## config.mk

```make
export PLATFORM = ihp-sg13g2
export DESIGN_NAME = pipe_ctrl_stage
export DESIGN_NICKNAME = d
export VERILOG_FILES = /design/src/rtl/pipe_ctrl_stage_pkg.sv /design/src/rtl/pipe_ctrl_stage_forwarding_unit.sv /design/src/rtl/pipe_ctrl_stage.sv
export SDC_FILE = /design/constraint.sdc
export NUM_CORES = 1
export LEC_CHECK = 0
export ABC_AREA = 1
export BUFFER_PORTS_ARGS = -buffer_cell sg13g2_buf_1
export CORE_ASPECT_RATIO = 1.2
export CORE_MARGIN = 20
export CORE_UTILIZATION = 55
export DETAILED_ROUTE_END_ITERATION = 10
export PLACE_DENSITY = 0.91
export SETUP_SLACK_MARGIN = 0.1
export SYNTH_ARGS = -nofsm -noshare
export SYNTH_HDL_FRONTEND = slang
export SYNTH_SLANG_ARGS = --single-unit
```

## constraint.sdc

```tcl
create_clock -name clk -period 5.21 [get_ports clk]
set_clock_uncertainty 0.15 [all_clocks]
set_input_delay 0 -clock clk [delete_from_list [all_inputs] [get_ports clk]]
set_output_delay 0 -clock clk [all_outputs]
set_load 0.05 [all_outputs]
```

## src/rtl/pipe_ctrl_stage_pkg.sv

```systemverilog
// Shared control-bundle layout, forwarding encodings and bubble constants
// for the pipeline control stage.
package pipe_ctrl_stage_pkg;

  localparam int unsigned EX_W  = 4;
  localparam int unsigned MEM_W = 3;
  localparam int unsigned WB_W  = 2;
  localparam int unsigned FWD_W = 2;

  localparam int unsigned EX_REGDST    = 3;
  localparam int unsigned EX_ALUSRC    = 0;
  localparam int unsigned MEM_MEMREAD  = 2;
  localparam int unsigned MEM_MEMWRITE = 1;
  localparam int unsigned MEM_MEMTOREG = 0;
  localparam int unsigned WB_REGWRITE  = 1;
  localparam int unsigned WB_MEMTOREG  = 0;

  localparam logic [FWD_W-1:0] FWD_RF  = 2'b00;
  localparam logic [FWD_W-1:0] FWD_MEM = 2'b10;
  localparam logic [FWD_W-1:0] FWD_WB  = 2'b01;

  typedef struct packed {
    logic [EX_W-1:0]  ex;
    logic [MEM_W-1:0] mem;
    logic [WB_W-1:0]  wb;
  } ctrl_t;

  localparam logic [EX_W-1:0]  EX_BUBBLE   = '0;
  localparam logic [MEM_W-1:0] MEM_BUBBLE  = '0;
  localparam logic [WB_W-1:0]  WB_BUBBLE   = '0;
  localparam ctrl_t            CTRL_BUBBLE = '{ex: EX_BUBBLE, mem: MEM_BUBBLE, wb: WB_BUBBLE};

endpackage

```

## src/rtl/pipe_ctrl_stage_forwarding_unit.sv

```systemverilog
// EX-stage operand forwarding selects; EX/MEM results take precedence over MEM/WB.
module forwarding_unit
  import pipe_ctrl_stage_pkg::*;
#(
  parameter int unsigned REG_W = 5
) (
  input  logic [REG_W-1:0] ex_rs,
  input  logic [REG_W-1:0] ex_rt,
  input  logic [REG_W-1:0] mem_dest,
  input  logic             mem_regwrite,
  input  logic [REG_W-1:0] wb_dest,
  input  logic             wb_regwrite,
  output logic [FWD_W-1:0] fwd_a,
  output logic [FWD_W-1:0] fwd_b
);

  logic mem_live;
  logic wb_live;

  // Writes to $0 are never forwarded.
  assign mem_live = mem_regwrite && (mem_dest != '0);
  assign wb_live  = wb_regwrite  && (wb_dest  != '0);

  function automatic logic [FWD_W-1:0] select_src(input logic [REG_W-1:0] src);
    if (mem_live && (mem_dest == src)) return FWD_MEM;
    if (wb_live  && (wb_dest  == src)) return FWD_WB;
    return FWD_RF;
  endfunction

  always_comb begin
    fwd_a = FWD_RF;
    fwd_b = FWD_RF;
    fwd_a = select_src(ex_rs);
    fwd_b = select_src(ex_rt);
  end

endmodule

```

## src/rtl/pipe_ctrl_stage.sv

```systemverilog
// ID/EX, EX/MEM, MEM/WB control registers with load-use stall, branch/jump
// squash, forwarding selects and saturating stall/flush counters.
module pipe_ctrl_stage
  import pipe_ctrl_stage_pkg::*;
#(
  parameter int unsigned CNT_W = 16,
  parameter int unsigned REG_W = 5
) (
  input  logic             clk,
  input  logic             rst,
  input  logic             id_valid,
  input  logic [EX_W-1:0]  id_ex,
  input  logic [MEM_W-1:0] id_mem,
  input  logic [WB_W-1:0]  id_wb,
  input  logic             id_jump,
  input  logic [REG_W-1:0] id_rs,
  input  logic [REG_W-1:0] id_rt,
  input  logic [REG_W-1:0] id_rd,
  input  logic             ex_taken,
  output logic [EX_W-1:0]  ex_ctrl,
  output logic [MEM_W-1:0] mem_ctrl,
  output logic [WB_W-1:0]  wb_ctrl,
  output logic [REG_W-1:0] ex_rs,
  output logic [REG_W-1:0] ex_rt,
  output logic [FWD_W-1:0] fwd_a,
  output logic [FWD_W-1:0] fwd_b,
  output logic [REG_W-1:0] wb_dest,
  output logic             pc_write,
  output logic             ifid_write,
  output logic             ifid_flush,
  output logic [CNT_W-1:0] stall_count,
  output logic [CNT_W-1:0] flush_count
);

  ctrl_t            idex;
  logic [REG_W-1:0] idex_rd;
  logic [MEM_W-1:0] exmem_mem;
  logic [WB_W-1:0]  exmem_wb;
  logic [REG_W-1:0] mem_dest;
  logic [WB_W-1:0]  memwb_wb;

  logic             stall;
  logic             flush;
  logic             idex_bubble;
  logic [REG_W-1:0] ex_dest;

  // Hazard detection; a taken branch and reset both override the stall.
  always_comb begin
    stall       = 1'b0;
    flush       = 1'b0;
    idex_bubble = 1'b0;
    if (!rst) begin
      stall = !ex_taken && id_valid && idex.mem[MEM_MEMREAD] && (ex_rt != '0) &&
              ((ex_rt == id_rs) || (ex_rt == id_rt));
      flush = ex_taken || (id_jump && id_valid && !stall);
    end
    idex_bubble = ex_taken || stall || !id_valid;
  end

  assign pc_write   = !stall;
  assign ifid_write = !stall;
  assign ifid_flush = flush;

  assign ex_dest = idex.ex[EX_REGDST] ? idex_rd : ex_rt;

  always_ff @(posedge clk) begin
    if (rst) begin
      idex      <= CTRL_BUBBLE;
      ex_rs     <= '0;
      ex_rt     <= '0;
      idex_rd   <= '0;
      exmem_mem <= MEM_BUBBLE;
      exmem_wb  <= WB_BUBBLE;
      mem_dest  <= '0;
      memwb_wb  <= WB_BUBBLE;
      wb_dest   <= '0;
    end else begin
      if (idex_bubble) begin
        idex    <= CTRL_BUBBLE;
        ex_rs   <= '0;
        ex_rt   <= '0;
        idex_rd <= '0;
      end else begin
        idex    <= '{ex: id_ex, mem: id_mem, wb: id_wb};
        ex_rs   <= id_rs;
        ex_rt   <= id_rt;
        idex_rd <= id_rd;
      end
      exmem_mem <= idex.mem;
      exmem_wb  <= idex.wb;
      mem_dest  <= ex_dest;
      memwb_wb  <= exmem_wb;
      wb_dest   <= mem_dest;
    end
  end

  // Saturating event counters.
  always_ff @(posedge clk) begin
    if (rst) begin
      stall_count <= '0;
      flush_count <= '0;
    end else begin
      if (stall && (stall_count != '1)) stall_count <= stall_count + CNT_W'(1);
      if (flush && (flush_count != '1)) flush_count <= flush_count + CNT_W'(1);
    end
  end

  assign ex_ctrl  = idex.ex;
  assign mem_ctrl = exmem_mem;
  assign wb_ctrl  = memwb_wb;

  forwarding_unit #(
    .REG_W (REG_W)
  ) u_fwd (
    .ex_rs        (ex_rs),
    .ex_rt        (ex_rt),
    .mem_dest     (mem_dest),
    .mem_regwrite (exmem_wb[WB_REGWRITE]),
    .wb_dest      (wb_dest),
    .wb_regwrite  (memwb_wb[WB_REGWRITE]),
    .fwd_a        (fwd_a),
    .fwd_b        (fwd_b)
  );

endmodule

```

# Word level (Yosys, flattened, before mapping)
# Index checks and enable logic that the tools add are counted.
# op_classes
add_sub_neg	2
n_eq_ne	8
n_mux	17
reduce_logical	26
# op_table
cell	count
$add 16x1->16 const B	2
$ne 16x16->1 const B	2
$eq 5x5->1	6
$mux 2	8
$reduce_bool 5->1	3
$logic_and 1x1->1	14
$mux 1	8
$mux 5	1
$logic_not 1->1	4
$logic_or 1x1->1	4
$reduce_or 2->1	1
# totals
regBits	73
input_bits	29

# Logic depth before layout (Yosys ltp)
# Gate-level depths: netlist of the first run.
# depth
ltp_word	10
mapped_depth	15
mapped_depth_nobuf	14

# Modules after synthesis
# From an unflattened synthesis of the first run, not the netlist that was laid out.
# unflattened
cells_unflattened	395
area_unflattened_um2	6520.9
# by_module_without_submodules
mod	instances	cells_per_inst	area_per_inst_um2
pipe_ctrl_stage	1	349	6016.5
forwarding_unit	1	46	504.4

# Least setup slack after synthesis of the first run
# OpenSTA, ideal clock, no wires.
# synth_timing
path_kind	reg-to-output
start	reg ex_rt[1]
end	out fwd_b[0]
arrival_time_ps	1869
required_ps	5060
slack_ps	3191
stages_incl_launch_ff	6
cell_sequence	dfrbpq_1 > buf_1 > xnor2_1 > nand3_1 > nor4_1 > nor2_1
# synth_via
elab_chain_len	6
elab_cells_between_ends	10
cone_classes	eq/ne (2); mux (6); reduce/logical (2)
# synth_lines
item	line_no	text
start: declaration	pipe_ctrl_stage.sv:24	output logic [REG_W-1:0] ex_rt,
start signal: assignment	pipe_ctrl_stage.sv:86	ex_rt <= id_rt;
$eq 5x5->1	pipe_ctrl_stage_forwarding_unit.sv:26	if (wb_live && (wb_dest == src)) return FWD_WB;
$logic_and 1x1->1	pipe_ctrl_stage_forwarding_unit.sv:26	
$mux 1 (2 in a row)	pipe_ctrl_stage_forwarding_unit.sv:26	
$mux 2	pipe_ctrl_stage_forwarding_unit.sv:27	return FWD_RF;
$mux 2 (*)	pipe_ctrl_stage_forwarding_unit.sv:26	
end: declaration	pipe_ctrl_stage.sv:26	output logic [FWD_W-1:0] fwd_b,
# Mark *: on every way between the ends. The rest lies on a longest branch, timed or not. The select of a mux whose other input is x is not followed.

# Final worst setup path of the first run
# layout_timing
start	reg ex_rt[1]
end	reg flush_count[8]
# layout_via
elab_chain_len	8
elab_cells_between_ends	11
cone_classes	eq/ne (2); mux (1); reduce/logical (8)
# layout_lines
item	line_no	text
$eq 5x5->1 / $reduce_bool 5->1 (equally long branches)	pipe_ctrl_stage.sv:54, pipe_ctrl_stage.sv:53	
$logic_or 1x1->1 / $logic_and 1x1->1 (equally long branches)	pipe_ctrl_stage.sv:54, pipe_ctrl_stage.sv:53	
$logic_and 1x1->1 (*)	pipe_ctrl_stage.sv:53	stall = !ex_taken && id_valid && idex.mem[MEM_MEMREAD] && (ex_rt != '0) &&
$logic_not 1->1 (*)	pipe_ctrl_stage.sv:55	flush = ex_taken || (id_jump && id_valid && !stall);
$logic_and 1x1->1 (*)	pipe_ctrl_stage.sv:55	
$logic_or 1x1->1 (*)	pipe_ctrl_stage.sv:55	
$mux 1 (*)	pipe_ctrl_stage.sv:52	if (!rst) begin
$logic_and 1x1->1 (*)	pipe_ctrl_stage.sv:104	if (flush && (flush_count != '1)) flush_count <= flush_count + CNT_W'(1);
end signal: assignment	pipe_ctrl_stage.sv:104	
end: declaration	pipe_ctrl_stage.sv:32	output logic [CNT_W-1:0] flush_count
# Mark *: on every way between the ends. The rest lies on a longest branch, timed or not.
# A chain may end at the register's enable or synchronous reset.

==> run summary, run 1 <==
Post-Syn Area per Cell - 16.2 µm²
Worst-Margin Slew - 0.279 ns
Primary FF master, synth - dfrbpq_1
LEAKAGE - 207 nW
die width - 140 µm
Syn. warnings - 1
Worst-Skew Late Latency - 0.33 ns
Post-CTS Setup Bufs - 0
failing checks - fanout limit
Final Max Tran Viols - 0
post-detailed-route DRC marker count - 0
initial antenna violation count - 0
dpl hpwl - 10.3 mm
Final Hold Viols - 0
Final Util - 0.791
port bufs - 91
WL per Instance - 23.2 µm
complex-gate fraction of the synthesized area - 0.0632
crit start category - flop
largest family of logic cells by synthesized area - simple AND/OR/NAND/NOR gates
Metal2 wire length - 8.65 mm
most common cell in the netlist - dfrbpq_1
Max transition margin - 0.889
Req. time, crit path - 5.27 ns
post-synthesis register bit count - 73
fin crit period - 2.34 ns
area grow syn2layout - 36.2%
fin nets - 662
Root Driver - buf_4
Die H - 160 µm
RSZ-0062 raised after global routing - false
DR WL Metal4 - 533 µm
HP Class - reg2reg
core footprint - 11300 µm²
Setup CP Type - reg2reg
Area contributors post-synth - dfrbpq_1 (55%), nand2_1 (7.4%), nor2b_1 (5.5%)
CTS tree - done
final setup fails - 0
# diodes - 0
register area share after synthesis - 0.546
H-tree depth - 4
GP Congestion - 0.557
initial core utilization - 0.581
status - finished with violations
TAP cells - 0
post-synth top area cell - dfrbpq_1
Detail Route Metal3 WL - 5.60 mm
Die Area - 22300 µm²
ratio of final minimum period to clock period - 0.449
Yosys top cell area share - 0.546
Worst-path clk slew - 0.03 ns
XOR/XNOR share of the synthesized area - 0.0776
Top Ports - 92
CP arrival - 2.40 ns
gr ovfl total - 0
Distinct cells, synth - 27
Max IR drop VDD - 0.927 mV
setup TNS - 0 ns
DR vias/cell - 5.26
mux contribution to synthesized area - 0
max-fanout violation count - 1
simple-gate portion of the synthesized area - 0.248
fmax - 427 MHz
Commonest cells post-synth - dfrbpq_1 (73), nand2_1 (67), inv_1 (40), nor2b_1 (40), nor2_1 (32)
vias in the first global route - 3333
MaxCap Viol Count - 0
pwr/cell area - 140 nW/µm²
First-pass DRT Iterations - 5
first-pass GRT wire length - 23.0 mm
endpoint class of the critical path - flop
Global Route Usage Sum - 0.0937
post-cts sizing count - 0
largest net degree at the start of global routing - 17
share of layout cells above drive strength 1 - 0.0455
clk buf depth - 2
CTS sink cnt - 73
Power, Total - 1.25 mW
Rows - 30
hold bufs inserted after CTS - 51
CTS buffer count - 17
Total Wirelength - 14.8 mm
Post-Syn Area - 6550 µm²
post-route ant nets - 0
Crit Path Max Fanout - 8
initial DRC count - 165
vias - 3353
Mapped Cells - 405
## layer usage
metal / track usage / share of wire / up-vias
Metal1: - / - / 1736
Metal2: 0.268 / 0.58 / 1511
Metal3: 0.122 / 0.38 / 106
Metal4: 0.00186 / 0.036 / 0
Metal5: 0 / 0 / -
## cells by family (layout without fill, tap and decap cells)
group / after synthesis / count (layout)
AND/OR/NAND/NOR: 191 / 191
flip-flops: 73 / 73
buffers and inverters: 62 / 223
AO/OA/AOI/OAI: 43 / 43
XOR/XNOR: 35 / 35
other: 1 / 73
## path summary, 6_finish.rpt
path,startpoint,to,slack [ns],cells past startpoint
min,idex[0],exmem_wb[0],0.11,1
min reg2reg,idex[0],exmem_wb[0],0.11,1
max,ex_rt[1],flush_count[8],2.87,15
max reg2reg,ex_rt[1],flush_count[8],2.87,15
## sequential cells by signal (all words and copies together), names as in the netlist
register and cells:
idex_rd 5, stall_count 16, ex_rt 5, mem_dest 5, ex_rs 5, wb_ctrl 2
exmem_wb 2, mem_ctrl 3, ex_ctrl 4, flush_count 16, wb_dest 5, idex 5
## through the flow
step	area (µm²)	worst slack, ns	hold slack (ns)	cells
floorplan	7070	3.19	-0.0599	477
global placement	7650	3.13	-0.00311	563
detailed placement	7650	3.00	-0.000173	563
CTS	8920	2.88	0.106	638
global route	8920	2.72	0.107	638
finish	8920	2.87	0.108	638
## area by class of cell
class                   instances  area (µm²)
flip-flops and latches         73        3580
fillers                       457        2350
repair buffers                156        1590
multi-input cells             269        2550
clock inverters                 7        38.1
inverters                      43         240
tie cells                      73         530
clock buffers                  17         392
## critical path, stage by stage, from the launching register on
cell,delay [ns]
dfrbpq_1,0.33
xor2_1,0.16
a221oi_1,0.05
nand3_1,0.06
nand2_1,0.06
nand2_1,0.09
nand2b_1,0.07
nand2_1,0.04
dlygate4sd3_1,0.36
nand2_1,0.20
inv_2,0.17
nand2_2,0.14
buf_1,0.16
nand2_1,0.06
nand2_1,0.06
nor2_1,0.06
## report_power, final
group          internal, mW  total (mW)  switching [mW]
registers             0.771       0.778         0.00689
clock network         0.235       0.386           0.151
logic                0.0363      0.0842          0.0479
## cells in the final DEF, fill, tap and decap left out
master	instances
buf_1	105
xor2_1	14
o21ai_1	9
nor3_2	6
tiehi	73
inv_1	47
dlygate4sd3_1	51
buf_8	16
nor3_1	3
inv_2	3
buf_4	1
a22oi_1	5
nand2_1	67
nor2_1	32
nor2_2	1
nand4_1	9
nor4_1	3
and2_1	2
nand2b_1	3
a21oi_1	26
dfrbpq_1	73
a21o_1	1
nand2_2	2
xnor2_1	21
a221oi_1	2
nor2b_1	40
nand3_1	23
Note: power is estimated with default switching activity, not from simulation.
==> run 2: changes to the inputs <==
--- a/config.mk
+++ b/config.mk
@@ -5,13 +5,13 @@
 export SDC_FILE = /design/constraint.sdc
 export NUM_CORES = 1
 export LEC_CHECK = 0
-export ABC_AREA = 1
+export ABC_AREA = 0
 export BUFFER_PORTS_ARGS = -buffer_cell sg13g2_buf_1
 export CORE_ASPECT_RATIO = 1.2
 export CORE_MARGIN = 20
-export CORE_UTILIZATION = 55
+export CORE_UTILIZATION = 49
 export DETAILED_ROUTE_END_ITERATION = 10
-export PLACE_DENSITY = 0.91
+export PLACE_DENSITY = 0.86
 export SETUP_SLACK_MARGIN = 0.1
 export SYNTH_ARGS = -nofsm -noshare
 export SYNTH_HDL_FRONTEND = slang
==> constraint.sdc (replaced) <==
create_clock -name clk -period 2.1 [get_ports clk]
set_clock_uncertainty 0.15 [all_clocks]
set_input_delay 0 -clock clk [delete_from_list [all_inputs] [get_ports clk]]
set_output_delay 0 -clock clk [all_outputs]
set_load 0.05 [all_outputs]
==> run summary, run 2 <==
status - finished with violations (unchanged)
failing checks - fanout limit (unchanged)
Detail Route Metal3 WL - 5.51 mm (was 5.60 mm)
Setup CP Type - reg2reg (unchanged)
Global Route Usage Sum - 0.0777 (was 0.0937)
clk buf depth - 2 (unchanged)
HP Start - id_jump (was idex[0])
placed insts - 524 (was 563)
core footprint - 12700 µm² (was 11300 µm²)
post-route ant nets - 0 (unchanged)
Crit Path Max Fanout - 8 (unchanged)
Die H - 166 µm (was 160 µm)
DR vias/cell - 5.48 (was 5.26)
Post-Syn Area - 6510 µm² (was 6550 µm²)
Commonest cells post-synth - dfrbpq_1 (73), and2_1 (28), a21oi_1 (25), o21ai_1 (25), xor2_1 (24) (was dfrbpq_1 (73), nand2_1 (67), inv_1 (40), nor2b_1 (40), nor2_1 (32))
Area contributors post-synth - dfrbpq_1 (55%), xor2_1 (5.3%), and2_1 (3.9%) (was dfrbpq_1 (55%), nand2_1 (7.4%), nor2b_1 (5.5%))
start point of the critical path - ex_rt[2] (was ex_rt[1])
Worst-Skew Late Latency - 0.33 ns (about the same)
initial core utilization - 0.514 (was 0.581)
GP Congestion - 0.571 (was 0.557)
First-pass DRT Iterations - 4 (was 5)
DR WL Metal4 - 630 µm (was 533 µm)
Metal2 wire length - 7.28 mm (was 8.65 mm)
HP Class - in2reg (was reg2reg)
fin nets - 604 (was 662)
H-tree depth - 4 (unchanged)
Distinct cells, synth - 35 (was 27)
vias in the first global route - 3211 (was 3333)
FF-to-FF Start - ex_rt[2] (was ex_rt[1])
ratio of final minimum period to clock period - 0.868 (was 0.449)
CTS tree - done (unchanged)
Final Util - 0.681 (was 0.791)
Max IR drop VDD - 4.16 mV (was 0.927 mV)
share of layout cells above drive strength 1 - 0.0552 (was 0.0455)
largest net degree at the start of global routing - 17 (unchanged)
WL per Instance - 23.1 µm (was 23.2 µm)
Syn. warnings - 1 (unchanged)
max-fanout violation count - 1 (unchanged)
register area share after synthesis - 0.549 (was 0.546)
LEAKAGE - 299 nW (was 207 nW)
DP Area - 7680 µm² (was 7650 µm²)
largest registers - flush_count x16, stall_count x16 (unchanged)
hold path cells - 6 (was 1)
Rows - 32 (was 30)
Final Max Tran Viols - 0 (unchanged)
Root Driver - buf_4 (unchanged)
CP arrival - 1.88 ns (was 2.40 ns)
Final Hold Viols - 0 (unchanged)
RSZ-0062 raised after global routing - false (unchanged)
die width - 145 µm (was 140 µm)
post-detailed-route DRC marker count - 0 (unchanged)
area grow syn2layout - 32.4% (was 36.2%)
Max transition margin - 0.844 (was 0.889)
Total Wirelength - 13.4 mm (was 14.8 mm)
Req. time, crit path - 2.15 ns (was 5.27 ns)
Worst-Margin Slew - 0.392 ns (was 0.279 ns)
TAP cells - 0 (unchanged)
Top Ports - 92 (unchanged)
Yosys top cell area share - 0.549 (was 0.546)
initial antenna violation count - 0 (unchanged)
fmax - 548 MHz (was 427 MHz)
fin crit period - 1.82 ns (was 2.34 ns)
final non-filler cell total - 580 (was 638)
commonest non-fill, non-tap cell in the layout - buf_1 (unchanged)
setup TNS - 0 ns (unchanged)
Worst-path clk slew - 0.03 ns (about the same)
dpl hpwl - 10.4 mm (was 10.3 mm)
final setup fails - 0 (unchanged)
post-synthesis register bit count - 73 (unchanged)
Mapped Cells - 361 (was 405)
CTS sink cnt - 73 (unchanged)
pwr/cell area - 352 nW/µm² (was 140 nW/µm²)
Die Area - 24200 µm² (was 22300 µm²)
Primary FF master, synth - dfrbpq_1 (unchanged)
post-route cell area - 8620 µm² (was 8920 µm²)
first-pass GRT wire length - 21.1 mm (was 23.0 mm)
Post-Syn Area per Cell - 18.0 µm² (was 16.2 µm²)
port bufs - 91 (unchanged)
MaxCap Viol Count - 0 (unchanged)
commonest cells after routing, fill and taps aside - buf_1 (111), dfrbpq_1 (73), tiehi (73) (was buf_1 (105), dfrbpq_1 (73), tiehi (73))
post-synth top area cell - dfrbpq_1 (unchanged)
# diodes - 0 (unchanged)
gr ovfl total - 0 (unchanged)
crit start category - flop (unchanged)
initial DRC count - 190 (was 165)
hold slack - 0.0330 ns (was 0.108 ns)
CTS buffer count - 17 (unchanged)
R2R cell count - 7 (was 15)
endpoint class of the critical path - flop (unchanged)
most common cell in the netlist - dfrbpq_1 (unchanged)
vias - 3178 (was 3353)
[run 2: timing repair]
| item | CTS | global route |
|---|---|---|
| gates resized for setup | 0 | 0 |
| setup buffers | 0 | 1 |
| endpoints found under the setup margin | 0 | 4 |
| endpoints found under the hold margin | 42 | 0 |
| hold buffers | 31 | 0 |
[run 2: kinds of logic (layout without fill, tap and decap cells)]
| family | after synthesis | count (layout) | synth area share |
|---|---|---|---|
| and+or+nand+nor | 151 | 151 | 0.233 |
| DFF | 73 | 73 | 0.549 |
| AOI/OAI and AO/OA | 62 | 62 | 0.0950 |
| buffers and inverters | 39 | 186 | 0.0424 |
| xor gates and xnor gates | 33 | 33 | 0.0736 |
| muxes | 2 | 2 | 0.00557 |
| other | 1 | 73 | 0.00111 |
[run 2: path summary, 6_finish.rpt]
check,to,slack [ns]
setup / recovery,flush_count[9],0.28
hold reg to reg,exmem_wb[1],0.11
hold / removal,flush_count[14],0.03
setup reg to reg,flush_count[9],0.28
[run 2: metal layers]
metal / share of wire / track usage / vias up
Metal2: 0.54 / 0.209 / 1424
Metal4: 0.047 / 0 / 0
Metal1: - / - / 1664
Metal3: 0.41 / 0.113 / 90
Metal5: 0 / 0 / -
[run 2: critical path, cell delays in order (launching register included)]
cell      delay, ns
dfrbpq_1       0.26
nor4_1         0.21
a21o_1         0.25
a21o_1         0.17
o21ai_1        0.20
buf_2          0.17
or4_2          0.22
a21oi_2        0.07
[run 2: per-stage QoR]
step | setup WS, ns | power (mW)
floorplan | 0.156 | 2.03
global placement | 0.366 | 2.07
detailed placement | 0.313 | 2.07
CTS | 0.132 | 3.06
global route | 0.157 | 3.13
finish | 0.276 | 3.04
[run 2: power breakdown]
part	internal [mW]	total, mW	switching (mW)
Clock	0.583	0.947	0.364
Sequential	1.91	1.92	0.0146
Combinational	0.0720	0.171	0.0989
[run 2: area by class of cell]
type / count / area [µm²]
clock inverter: 7 / 38.1
inverter: 19 / 103
tie: 73 / 530
sequential: 73 / 3580
timing repair buffer: 143 / 1320
fill: 611 / 4030
multi-input combinational: 248 / 2660
clock buffer: 17 / 392
